## config.mk

```make
export PLATFORM = ihp-sg13g2
export DESIGN_NAME = link_ddr_downstream_rx
export DESIGN_NICKNAME = d
export VERILOG_FILES = /design/src/rtl/link_ddr_pkg.sv /design/src/rtl/link_rx_fifo.sv /design/src/rtl/link_ddr_downstream_rx.sv
export SDC_FILE = /design/constraint.sdc
export NUM_CORES = 1
export LEC_CHECK = 0
export BUFFER_PORTS_ARGS = -buffer_cell sg13g2_buf_1
export CORE_ASPECT_RATIO = 1.25
export CORE_MARGIN = 25
export CORE_UTILIZATION = 61
export DETAILED_ROUTE_END_ITERATION = 6
export GPL_TIMING_DRIVEN = 0
export PLACE_DENSITY_LB_ADDON = 0.2
export SYNTH_ARGS = -nofsm -noshare
export SYNTH_HDL_FRONTEND = slang
export SYNTH_SLANG_ARGS = --single-unit
```

## constraint.sdc

```tcl
create_clock -name clk -period 1.7 [get_ports clk]
set_input_delay 0.085 -clock clk [delete_from_list [all_inputs] [get_ports clk]]
set_output_delay 0.085 -clock clk [all_outputs]
set_load 0.01 [all_outputs]
```

## src/rtl/link_ddr_pkg.sv

```systemverilog
// Shared constants and helpers for the DDR source-synchronous link.
// Used by both the upstream transmitter and the downstream receiver.
// No ports; provides beat-geometry helpers, default derived constants
// and a beat-index typedef for the default geometry.
package link_ddr_pkg;

    localparam int unsigned DEF_CHANNEL_WIDTH = 8;
    localparam int unsigned DEF_NUM_CHANNELS  = 2;
    localparam int unsigned DEF_CORE_WIDTH    = 64;

    // One beat carries both DDR halves of every channel.
    function automatic int unsigned beat_width(int unsigned cw, int unsigned nc);
        return 2 * cw * nc;
    endfunction

    function automatic int unsigned beats_per_word(int unsigned core, int unsigned cw,
                                                   int unsigned nc);
        return core / beat_width(cw, nc);
    endfunction

    // Counter width that stays at least 1 bit when the range collapses to one value.
    function automatic int unsigned idx_width(int unsigned n);
        return (n > 1) ? $clog2(n) : 1;
    endfunction

    localparam int unsigned BEAT_WIDTH     = beat_width(DEF_CHANNEL_WIDTH, DEF_NUM_CHANNELS);
    localparam int unsigned BEATS_PER_WORD = beats_per_word(DEF_CORE_WIDTH, DEF_CHANNEL_WIDTH,
                                                            DEF_NUM_CHANNELS);
    localparam int unsigned BEAT_IDX_W     = idx_width(BEATS_PER_WORD);

    typedef logic [BEAT_IDX_W-1:0] beat_idx_t;

endpackage

```

## src/rtl/link_rx_fifo.sv

```systemverilog
// Synchronous receive FIFO with a registered head word.
// Ports: clk, rst (sync, active-high), push/push_data write side,
// pop read side, full/empty status, head = current head word.
// head holds its last value once the FIFO drains.
module link_rx_fifo #(
    parameter int unsigned WIDTH = 64,
    parameter int unsigned DEPTH = 8
) (
    input  logic             clk,
    input  logic             rst,
    input  logic             push,
    input  logic [WIDTH-1:0] push_data,
    input  logic             pop,
    output logic             full,
    output logic             empty,
    output logic [WIDTH-1:0] head
);

    localparam int unsigned PW = $clog2(DEPTH);

    logic [WIDTH-1:0] mem [DEPTH];
    logic [PW-1:0]    wr_ptr;
    logic [PW-1:0]    rd_ptr;
    logic [PW-1:0]    rd_next;
    logic [PW:0]      count;
    logic             do_push;
    logic             do_pop;

    assign full    = (count == (PW+1)'(DEPTH));
    assign empty   = (count == '0);
    assign do_pop  = pop && !empty;
    // A pop frees the slot, so a push into a full FIFO is allowed alongside it.
    assign do_push = push && (!full || do_pop);
    assign rd_next = rd_ptr + 1'b1;

    always_ff @(posedge clk) begin
        if (do_push) begin
            mem[wr_ptr] <= push_data;
        end
    end

    always_ff @(posedge clk) begin
        if (rst) begin
            wr_ptr <= '0;
            rd_ptr <= '0;
            count  <= '0;
            head   <= '0;
        end else begin
            if (do_push) begin
                wr_ptr <= wr_ptr + 1'b1;
            end
            if (do_pop) begin
                rd_ptr <= rd_next;
            end
            if (do_push && !do_pop) begin
                count <= count + 1'b1;
            end else if (do_pop && !do_push) begin
                count <= count - 1'b1;
            end
            // Head follows the next surviving word; held when nothing remains.
            if (do_pop) begin
                if (count > (PW+1)'(1)) begin
                    head <= mem[rd_next];
                end else if (do_push) begin
                    head <= push_data;
                end
            end else if (empty && do_push) begin
                head <= push_data;
            end
        end
    end

endmodule

```

## src/rtl/link_ddr_downstream_rx.sv

```systemverilog
// Receive end of the DDR source-synchronous link.
// Reassembles per-channel beats into CORE_WIDTH words, buffers them in
// link_rx_fifo and hands them to the core over valid/ready. Credits are
// returned by toggling token_o once per TOKEN_BATCH consumed words.
// Ports: clk, rst (sync, active-high); io_valid_i/io_data_i link side;
// core_valid_o/core_data_o/core_ready_i core side; token_o credit line;
// overflow_o and chan_err_o sticky error flags.
// Optional: define LINK_RX_WORD_CNT_EN to add words_rcvd_o, a saturating
// 16-bit count of words accepted into the FIFO.
module link_ddr_downstream_rx
    import link_ddr_pkg::*;
#(
    parameter int unsigned CHANNEL_WIDTH = 8,
    parameter int unsigned NUM_CHANNELS  = 2,
    parameter int unsigned CORE_WIDTH    = 64,
    parameter int unsigned FIFO_DEPTH    = 8,
    parameter int unsigned TOKEN_BATCH   = 4
) (
    input  logic                                  clk,
    input  logic                                  rst,
    input  logic [NUM_CHANNELS-1:0]               io_valid_i,
    input  logic [NUM_CHANNELS*2*CHANNEL_WIDTH-1:0] io_data_i,
    output logic                                  core_valid_o,
    output logic [CORE_WIDTH-1:0]                 core_data_o,
    input  logic                                  core_ready_i,
    output logic                                  token_o,
    output logic                                  overflow_o,
    output logic                                  chan_err_o
`ifdef LINK_RX_WORD_CNT_EN
    ,
    output logic [15:0]                           words_rcvd_o
`endif
);

    localparam int unsigned BEAT_W = beat_width(CHANNEL_WIDTH, NUM_CHANNELS);
    localparam int unsigned BPW    = beats_per_word(CORE_WIDTH, CHANNEL_WIDTH, NUM_CHANNELS);
    localparam int unsigned BIDX_W = idx_width(BPW);
    localparam int unsigned PCNT_W = idx_width(TOKEN_BATCH);

    logic [BIDX_W-1:0]     beat_q;
    logic [CORE_WIDTH-1:0] asm_q;
    logic [CORE_WIDTH-1:0] word;
    logic [PCNT_W-1:0]     pcnt_q;
    logic                  token_q;
    logic                  overflow_q;
    logic                  chan_err_q;
    logic                  beat_ok;
    logic                  beat_partial;
    logic                  last_beat;
    logic                  push;
    logic                  pop;
    logic                  full;
    logic                  empty;

    assign beat_ok      = &io_valid_i;
    assign beat_partial = |io_valid_i && !beat_ok;
    assign last_beat    = (beat_q == BIDX_W'(BPW - 1));
    assign push         = beat_ok && last_beat;
    assign pop          = core_valid_o && core_ready_i;
    assign core_valid_o = !empty;

    // Current beat dropped into its slot over the previously assembled beats.
    always_comb begin
        word = asm_q;
        word[int'(beat_q) * BEAT_W +: BEAT_W] = io_data_i;
    end

    always_ff @(posedge clk) begin
        if (rst) begin
            beat_q <= '0;
            asm_q  <= '0;
        end else if (beat_ok) begin
            if (last_beat) begin
                beat_q <= '0;
                asm_q  <= '0;
            end else begin
                beat_q <= beat_q + 1'b1;
                asm_q  <= word;
            end
        end
    end

    always_ff @(posedge clk) begin
        if (rst) begin
            pcnt_q  <= '0;
            token_q <= 1'b0;
        end else if (pop) begin
            if (pcnt_q == PCNT_W'(TOKEN_BATCH - 1)) begin
                pcnt_q  <= '0;
                token_q <= !token_q;
            end else begin
                pcnt_q <= pcnt_q + 1'b1;
            end
        end
    end

    always_ff @(posedge clk) begin
        if (rst) begin
            overflow_q <= 1'b0;
            chan_err_q <= 1'b0;
        end else begin
            if (push && full && !pop) begin
                overflow_q <= 1'b1;
            end
            if (beat_partial) begin
                chan_err_q <= 1'b1;
            end
        end
    end

    assign token_o    = token_q;
    assign overflow_o = overflow_q;
    assign chan_err_o = chan_err_q;

`ifdef LINK_RX_WORD_CNT_EN
    logic [15:0] wcnt_q;

    always_ff @(posedge clk) begin
        if (rst) begin
            wcnt_q <= '0;
        end else if (push && (!full || pop) && (wcnt_q != 16'hFFFF)) begin
            wcnt_q <= wcnt_q + 16'd1;
        end
    end

    assign words_rcvd_o = wcnt_q;
`endif

    link_rx_fifo #(
        .WIDTH (CORE_WIDTH),
        .DEPTH (FIFO_DEPTH)
    ) u_fifo (
        .clk       (clk),
        .rst       (rst),
        .push      (push),
        .push_data (word),
        .pop       (pop),
        .full      (full),
        .empty     (empty),
        .head      (core_data_o)
    );

endmodule

```

==> results of run 1 <==
==> power groups by stage <==
stage                     Clock, µW  Combinational [µW]  Sequential (µW)
final                         14400                1880            22100
after global routing          14900                2030            22100
after CTS                     14300                1760            22100
after detailed placement          0                1700            22200
after global placement            0                1520            22200
after floorplan                   0                1120            22100
==> kinds of logic (layout without fill, tap and decap cells) <==
kind of cell	count (synthesis)	after routing	synth area share [%]
AO/OA/AOI/OAI	743	743	12.80
AND/OR/NAND/NOR	861	861	12.05
flip-flops	656	656	56.89
multiplexers	171	171	9.590
buffers and inverters	356	864	8.344
other	1	656	0.01285
XOR/XNOR	12	12	0.3083
==> worst paths after layout <==
kind / cells past startpoint / endpoint / slack, ps
hold reg to reg: 1 / asm_q[51]$_SDFFE_PP0P_ / 270
setup / recovery: 17 / overflow_o$_SDFFE_PP0P_ / -10
hold / removal: 4 / chan_err_o$_SDFFE_PP0P_ / 50
setup reg to reg: 17 / overflow_o$_SDFFE_PP0P_ / -10
==> through the flow <==
stage	TNS, ps	instances
finish	-9.633	3963
global route	-1052	3963
CTS	-578.9	3940
detailed placement	-177390	3819
global placement	-21.29	3555
floorplan	0	3455
==> area by class of cell <==
class | count | area (µm²)
timing repair buffer | 395 | 3948
clock buffer | 113 | 5126
inverter | 60 | 326.6
sequential | 656 | 32140
tie | 656 | 4761
buffer | 296 | 4507
multi-input combinational | 1787 | 19760
fill | 3461 | 20830
==> critical path, delay by kind of cell, from the launching register on <==
| family | cells | cell delay [ps] |
|---|---|---|
| buffers and inverters | 14 | 1050 |
| AND/OR/NAND/NOR | 2 | 280 |
| flip-flops | 1 | 160 |
| AO/OA/AOI/OAI | 1 | 80 |
==> sequential cells by signal (all words and copies together) (netlist names) <==
| register | flops |
|---|---|
| u_fifo.mem | 512 |
| chan_err_o | 1 |
| beat_q | 1 |
| u_fifo.rd_ptr | 3 |
| u_fifo.count | 4 |
| overflow_o | 1 |
| u_fifo.wr_ptr | 3 |
| token_o | 1 |
| pcnt_q | 2 |
| u_fifo.head | 64 |
| asm_q | 64 |
==> per-layer routing <==
layer | vias to the layer above | global-route usage (%) | wire length, µm | part of all wire, %
Metal3 | 1507 | 22.34 | 61410 | 41
Metal4 | 39 | 1.928 | 14460 | 9.8
Metal5 | - | 0.01914 | 397 | 0.27
Metal1 | 11880 | - | - | -
Metal2 | 12260 | 37.33 | 71890 | 49
==> synthesized netlist by cell type <==
master and count:
nor2_1 229, nand2_1 430, nor3_2 1, mux2_1 55, a22oi_1 68, a21oi_2 57, a221oi_1 10, buf_1 95
dfrbpq_1 656, nand4_1 6, xnor2_1 7, and3_1 1, mux4_1 116, inv_1 60, a21o_1 2, and2_1 35
or2_1 1, buf_16 10, a21oi_1 321, or4_1 1, tiehi 1, buf_8 91, nor3_1 3, nand3_1 11
xor2_1 5, nor2b_1 77, nand2b_1 4, buf_2 65, o21ai_1 285, nor2_2 57, nor4_2 5, buf_4 35
==> timing repair <==
action / in CTS / in global routing
setup buffers: 7 / 23
hold endpoints to repair: 1 / 0
pin swaps: 5 / 15
hold buffers: 1 / 0
gates resized for setup: 202 / 120
setup endpoints to repair: 496 / 484
==> results.py, run 1 <==
metrics = {
    "worst_setup_path": {
        "start_kind": "register",
        "end_kind": "register",
        "cp_cell_sequence": "buf_4 -> nor4_2 -> buf_2 -> buf_1 -> buf_1 -> buf_1 -> buf_1 -> buf_1 -> buf_1 -> buf_1 -> buf_1 -> buf_1 -> buf_1 -> buf_1 -> buf_1 -> nand3_1 -> a21oi_1",
        "max_stage_delay_ps": 210,
        "critPathSlowestCell": "nor4_2",
        "cp.arrival_ps": 1920,
        "crit_type": "register to register",
        "cp.required_ps": 1910,
        "reg2reg_from": "u_fifo.count[0]$_SDFFE_PP0P_",
        "cpMostUsedCell": "buf_1",
        "startpoint": "u_fifo.count[0]$_SDFFE_PP0P_",
        "crit_fanout": 6,
    },
    "floorplanning": {
        "initial_core_util_pct": 61.81,
        "die_w_um": 322.2,
        "coreArea_um2": 91400,
        "chipHeight_um": 390.3,
        "row_count": 89,
        "pin_count": 105,
        "die_area_um2": 125700,
        "taps": 0,
    },
    "timing": {
        "min_period_ps": 1710,
        "setup_violations": 1,
        "relSlewSlack_pct": 84.39,
        "holdWs_ps": 53.61,
        "slew_violations": 0,
        "tightest_slew_ps": 391.5,
        "hold_violations": 0,
        "fmax_mhz": 584.9,
        "layout_setup_ws_ps": -9.633,
        "finClkSkew_ps": 8.148,
        "rsz0062_at_grt": "yes",
        "min_period_over_period_pct": 100.6,
        "drv_fanout": 1,
    },
    "clock_network": {
        "cts-htree-levels": 4,
        "cts-root-buf": "buf_16",
        "clk_path_buf_depth": 3,
        "clock_latency_ps": 340,
        "cts_tree": "built",
        "clk_pin_slew_ps": 30,
        "cts.sinks": 656,
        "numCtsBuffers": 99,
    },
    "power": {
        "power_uw": 38390,
        "leakagePower_uw": 1.879,
        "seqPwrFrac_pct": 57.5,
        "power_frac_clock_pct": 37.6,
        "combinationalPowerShare_pct": 4.9,
        "p_switching_uw": 6244,
        "sw_frac_of_total_pct": 16.27,
        "peakVddDrop_v": 0.01874,
        "power_density_nw_per_um2": 544.0,
        "power.internal_uw": 32140,
    },
    "cells_and_area": {
        "n_antenna_cell": 0,
        "finalNetCount": 3988,
        "area_delta_synth_final_pct": 24.92,
        "drive_gt1_share_pct": 16.02,
        "final_common_cell": "tiehi",
        "mostFrequentLayoutCells": "tiehi, dfrbpq_1, nand2_1",
        "final_core_util_pct": 77.21,
        "stdcell_area_um2": 70570,
    },
    "route": {
        "ant_nets": 0,
        "first_pass_iters": 5,
        "wl_per_cell_um": 37.38,
        "drc": 0,
        "routed_wl_mm": 148.1,
        "drt_first_iter_violations": 2243,
        "via_count": 25680,
        "vias_per_cell": 6.480,
    },
    "logic_synthesis": {
        "yosysUniqueCellTypes": 32,
        "ys_top_cells_by_area": "dfrbpq_1, mux4_1, nand2_1",
        "syn_inst": 2800,
        "netlist_area_um2": 56490,
        "synth-seq-cells": 656,
        "synthesis.area_per_instance_um2": 20.18,
        "ys_seq_area_share_pct": 56.89,
        "synth_area_leader_cell": "dfrbpq_1",
        "ys_warn_count": 1,
        "synth_top_area_share_pct": 56.89,
    },
    "placement": {
        "place_area_um2": 63890,
        "pre_cts_ws_ps": -745.2,
        "hpwl_mm": 113.7,
        "place_congestion": 0.5169,
        "portBuffers": 100,
    },
    "worst_hold_path": {
        "min_from": "io_valid_i[0]",
        "hold_class": "input pin to register",
    },
    "run_status": {
        "violations": "max-fanout violations, negative setup slack",
        "status": "complete, but fails checks",
    },
    "global_route": {
        "grt_pass1_vias": 24680,
        "grt_overflow": 0,
        "grt_start_max_net_pins": 17,
        "grt_antenna_before_repair": 0,
        "grtUsageTotal_pct": 15.01,
        "grt_pass1_wl_mm": 210.5,
    },
    "job": {
        "drv_cap": 0,
    },
}
No activity file was read; power rests on OpenSTA's default activity.
==> run 2, diff against run 1 <==
CAP_MARGIN = 10   (was default)
PLACE_DENSITY = 0.8   (was default)
PLACE_DENSITY_LB_ADDON = default   (was 0.2)
clock period = 1.8 ns   (was 1.7 ns; I/O delays follow)
==> run 2 against run 1 <==
Net effect:
- the run ends with max-fanout violations unresolved
- final area is 1.3% lower
- sequential power is 6% lower
- critical path depth is 8 lower
- critical path type unchanged
==> results.py, run 2 (same netlist as run 1, synthesis figures left out) <==
metrics = {
    "timing": {
        "hold_violations": 0,
        "tightest_slew_ps": 494.0,
        "fmax_mhz": 575.0,
        "drv_fanout": 1,
        "finClkSkew_ps": 9.231,
        "setup_violations": 0,
        "layout_setup_ws_ps": 60.82,
        "relSlewSlack_pct": 80.30,
        "min_period_over_period_pct": 96.62,
        "slew_violations": 0,
        "min_period_ps": 1739,
    },
    "cells_and_area": {
        "n_antenna_cell": 0,
        "final_core_util_pct": 76.22,
        "area_delta_synth_final_pct": 23.31,
        "drive_gt1_share_pct": 14.61,
        "top_regs": "u_fifo.mem (512), asm_q (64), u_fifo.head (64)",
        "finalNetCount": 3962,
        "largest_reg_flops": 512,
        "nFillCells": 3546,
        "mostFrequentLayoutCells": "dfrbpq_1, tiehi, nand2_1",
        "top_register": "u_fifo.mem",
    },
    "worst_hold_path": {
        "hold_class": "input pin to register",
        "hold_depth": 4,
        "min_from": "io_valid_i[1]",
    },
    "clock_network": {
        "cts-root-buf": "buf_16",
        "numCtsBuffers": 99,
        "cts_tree": "built",
        "clock_latency_ps": 340,
        "clk_path_buf_depth": 3,
        "cts-htree-levels": 4,
        "cts.sinks": 656,
        "clk_pin_slew_ps": 20,
    },
    "worst_setup_path": {
        "crit_fanout": 8,
        "crit_type": "register to register",
        "reg2reg_from": "u_fifo.rd_ptr[0]$_SDFFE_PP0P_",
        "startpoint": "u_fifo.rd_ptr[0]$_SDFFE_PP0P_",
        "start_kind": "register",
        "r2r_cells": 9,
        "cp.required_ps": 2010,
        "cp.arrival_ps": 1940,
        "end_kind": "register",
    },
    "run_status": {
        "status": "complete, but fails checks",
        "violations": "max-fanout violations",
    },
    "power": {
        "power_uw": 36210,
        "peakVddDrop_v": 0.01277,
        "power_density_nw_per_um2": 519.7,
        "leakagePower_uw": 1.905,
    },
    "floorplanning": {
        "row_count": 89,
        "pin_count": 105,
        "initial_core_util_pct": 61.81,
        "taps": 0,
        "chipHeight_um": 390.3,
        "die_area_um2": 125700,
        "die_w_um": 322.2,
        "coreArea_um2": 91400,
    },
    "route": {
        "wl_per_cell_um": 37.14,
        "via_count": 25480,
        "drt_first_iter_violations": 2248,
        "first_pass_iters": 5,
        "routed_wl_mm": 146.2,
        "drc": 0,
        "ant_nets": 0,
        "vias_per_cell": 6.471,
    },
    "global_route": {
        "grt_overflow": 0,
        "grt_start_max_net_pins": 17,
        "grt_antenna_before_repair": 0,
        "grt_pass1_wl_mm": 209.6,
        "grtUsageTotal_pct": 14.91,
        "grt_pass1_vias": 24580,
    },
    "placement": {
        "portBuffers": 100,
        "hpwl_mm": 112.9,
        "place_congestion": 0.5210,
        "pre_cts_ws_ps": -589.7,
    },
    "job": {
        "drv_cap": 0,
    },
}
==> run 2: layer usage <==
metal | GRT usage, % | routed length [µm]
Metal3 | 21.89 | 59860
Metal4 | 2.128 | 13560
Metal5 | 0 | 206
Metal2 | 37.25 | 72580
==> run 2: path summary, 6_finish.rpt <==
| kind | slack [ps] | end |
|---|---|---|
| worst min-delay path | 60 | chan_err_o$_SDFFE_PP0P_ |
| worst max-delay path | 60 | u_fifo.head[28]$_SDFFE_PP0P_ |
| worst min register to register | 270 | asm_q[53]$_SDFFE_PP0P_ |
| worst max register to register | 60 | u_fifo.head[28]$_SDFFE_PP0P_ |
==> run 2: stage by stage <==
step | area, µm² | TNS (ps) | hold WS (ps) | instances
global placement | 61970 | 0 | 261.3 | 3555
finish | 69660 | 0 | 60.55 | 3937
detailed placement | 63890 | -133160 | 263.1 | 3819
global route | 69660 | -5.366 | 12.56 | 3937
floorplan | 61250 | 0 | 252.3 | 3455
CTS | 69390 | 0 | 4.979 | 3935
==> run 2: critical path: stages (launching register included) <==
cell	delay (ps)
dfrbpq_1	180
buf_2	100
buf_2	140
buf_4	160
buf_4	150
buf_2	170
buf_8	130
mux4_1	160
a221oi_1	280
a21oi_1	120
==> run 2: report_power, final <==
group / switching, µW / internal [µW] / total, µW
Sequential: 236 / 20600 / 20800
Combinational: 1090 / 621 / 1710
Clock: 4550 / 9100 / 13700
Total: 5880 / 30300 / 36200
==> run 2: final cells by class <==
type | count | area [µm²] | share of cell area [%]
sequential | 656 | 32140 | 46.13
multi-input combinational | 1787 | 19680 | 28.25
clock buffer | 113 | 5126 | 7.358
tie | 656 | 4761 | 6.834
buffer | 296 | 4396 | 6.311
timing repair buffer | 369 | 3237 | 4.646
inverter | 60 | 326.6 | 0.4688
==> run 2: what timing repair did <==
item	4_1_cts	5_1_grt
endpoints found under the hold margin	1	0
setup buffers	2	2
pin swaps	2	4
endpoints found under the setup margin	475	370
resized for setup	121	71
hold buffers	1	0
==> run 3, diff against run 2 <==
--- a/config.mk
+++ b/config.mk
@@ -10,3 +10,2 @@
 export CORE_ASPECT_RATIO = 1.25
-export CORE_MARGIN = 25
 export CORE_UTILIZATION = 61
--- a/constraint.sdc
+++ b/constraint.sdc
@@ -3,2 +3,2 @@
 set_output_delay 0.09 -clock clk [all_outputs]
-set_load 0.01 [all_outputs]
+set_load 0.05 [all_outputs]
==> run 3 against run 2 <==
Net effect:
- the run still ends with max-fanout violations unresolved
- die area is 8.3% lower
- sequential power is essentially flat
- sequential cell count stayed put
- maximum frequency down 0.84%
- wire length fell by 0.87%
- non-clock buffer count rose by 1
==> results.py, run 3 (same netlist as run 1, synthesis figures left out) <==
metrics = {
    "run_status": {
        "status": "complete, but fails checks",
        "violations": "max-fanout violations",
    },
    "floorplanning": {
        "die_w_um": 307.2,
        "die_area_um2": 115300,
        "coreArea_um2": 91400,
        "pin_count": 105,
        "initial_core_util_pct": 61.81,
        "row_count": 89,
        "taps": 0,
        "chipHeight_um": 375.3,
    },
    "timing": {
        "tns_ps": 0,
        "fmax_mhz": 570.1,
        "hold_violations": 0,
        "finClkSkew_ps": 8.883,
        "drv_fanout": 1,
        "setup_violations": 0,
        "slew_violations": 0,
        "relSlewSlack_pct": 79.59,
        "tightest_slew_ps": 511.8,
        "min_period_ps": 1754,
        "min_period_over_period_pct": 97.44,
        "layout_setup_ws_ps": 46.03,
    },
    "cells_and_area": {
        "stdcell_area_um2": 69640,
        "largest_reg_flops": 512,
        "nFillCells": 3574,
        "top_register": "u_fifo.mem",
        "final_cells": 3938,
        "finalNetCount": 3963,
        "n_antenna_cell": 0,
        "top_regs": "u_fifo.mem (512), asm_q (64), u_fifo.head (64)",
        "area_delta_synth_final_pct": 23.27,
        "drive_gt1_share_pct": 14.93,
        "mostFrequentLayoutCells": "dfrbpq_1, tiehi, nand2_1",
    },
    "route": {
        "drc": 0,
        "drt_first_iter_violations": 2064,
        "ant_nets": 0,
        "routed_wl_mm": 144.9,
        "wl_per_cell_um": 36.81,
        "via_count": 25460,
        "vias_per_cell": 6.465,
        "first_pass_iters": 5,
    },
    "global_route": {
        "grt_start_max_net_pins": 17,
        "grt_pass1_vias": 24580,
        "grt_pass1_wl_mm": 207.5,
        "grt_overflow": 0,
        "grtUsageTotal_pct": 16.05,
        "grt_antenna_before_repair": 1,
    },
    "placement": {
        "place_congestion": 0.5235,
        "dp_cells": 3819,
        "pre_cts_ws_ps": -606.6,
        "hpwl_mm": 112.3,
        "place_area_um2": 63890,
        "portBuffers": 100,
    },
    "clock_network": {
        "numCtsBuffers": 99,
        "cts-root-buf": "buf_16",
        "cts_tree": "built",
        "clk_pin_slew_ps": 20,
        "cts.sinks": 656,
        "cts-htree-levels": 4,
        "clock_latency_ps": 340,
        "clk_path_buf_depth": 3,
    },
    "power": {
        "leakagePower_uw": 1.908,
        "power_density_nw_per_um2": 520.0,
        "peakVddDrop_v": 0.01990,
        "power_uw": 36210,
    },
    "worst_setup_path": {
        "crit_path_end": "u_fifo.head[18]$_SDFFE_PP0P_",
        "cp.required_ps": 2000,
        "crit_fanout": 8,
        "r2r-end": "u_fifo.head[18]$_SDFFE_PP0P_",
        "r2r_cells": 7,
        "end_kind": "register",
        "start_kind": "register",
        "reg2reg_from": "u_fifo.rd_ptr[1]$_SDFFE_PP0P_",
        "startpoint": "u_fifo.rd_ptr[1]$_SDFFE_PP0P_",
        "cp.arrival_ps": 1950,
        "regToRegSetupSlack_ps": 50,
        "crit_type": "register to register",
    },
    "job": {
        "drv_cap": 0,
    },
    "worst_hold_path": {
        "hold_class": "input pin to register",
    },
}
[run 3: changes by cell type in the layout (fill, tap and decap cells not counted)]
cell / before / now
a21oi_1: 313 / 308
a21oi_2: 65 / 70
buf_1: 330 / 322
buf_2: 153 / 171
buf_4: 72 / 65
buf_8: 99 / 96
dlygate4sd3_1: 1 / 2
[run 3: layout make-up]
type                    instances  area, µm²  area share (%)
inverters                      60      326.6          0.4690
multi-input cells            1787      19710           28.30
plain buffers                 296       4402           6.321
repair buffers                370       3181           4.567
flip-flops and latches        656      32140           46.15
tie cells                     656       4761           6.837
clock buffers                 113       5126           7.360
[run 3: what timing repair did]
action                                 in CTS  in global routing
hold buffers                                2                  0
resized for setup                         120                 73
endpoints found under the hold margin       2                  0
pin swaps                                   1                  6
setup endpoints to repair                 470                279
setup buffers                               1                  3
[run 3: metal layers]
| layer | routed length [µm] | GRT usage, % | part of all wire, % | vias to the layer above |
|---|---|---|---|---|
| Metal2 | 71400 | 40.03 | 49 | 12150 |
| Metal5 | 385 | 0.08961 | 0.27 | - |
| Metal1 | - | - | - | 11810 |
| Metal3 | 59250 | 23.37 | 41 | 1463 |
| Metal4 | 13910 | 2.420 | 9.6 | 37 |
[run 3: stage by stage]
| step | hold WS, ps | util [%] |
|---|---|---|
| 2_1_floorplan | 252.3 | - |
| 5_1_grt | 12.88 | 76.19 |
| 3_3_place_gp | 261.3 | 67.81 |
| 4_1_cts | 2.424 | 75.91 |
| 3_5_place_dp | 262.4 | 69.90 |
| 6_report | 43.12 | 76.19 |
[run 3: critical path, cell delays in order, from the launching register on]
cell and delay (ps):
dfrbpq_1 180, buf_4 110, buf_2 140, buf_2 170, buf_2 250, mux4_1 310, a221oi_1 310, a21oi_1 140
[run 3: worst min-delay path by stage]
stage | startpoint | end | cells past startpoint
6_report | io_valid_i[1] | chan_err_o$_SDFFE_PP0P_ | 4
5_1_grt | io_valid_i[1] | chan_err_o$_SDFFE_PP0P_ | 4
3_3_place_gp | asm_q[42]$_SDFFE_PP0P_ | asm_q[42]$_SDFFE_PP0P_ | 1
3_5_place_dp | asm_q[40]$_SDFFE_PP0P_ | asm_q[40]$_SDFFE_PP0P_ | 1
2_1_floorplan | asm_q[32]$_SDFFE_PP0P_ | asm_q[32]$_SDFFE_PP0P_ | 1
4_1_cts | io_valid_i[1] | chan_err_o$_SDFFE_PP0P_ | 4
[run 3: power by group]
group / switching [µW] / internal [µW]
clock: 4520 / 9100
sequential: 236 / 20600
combinational: 1120 / 625
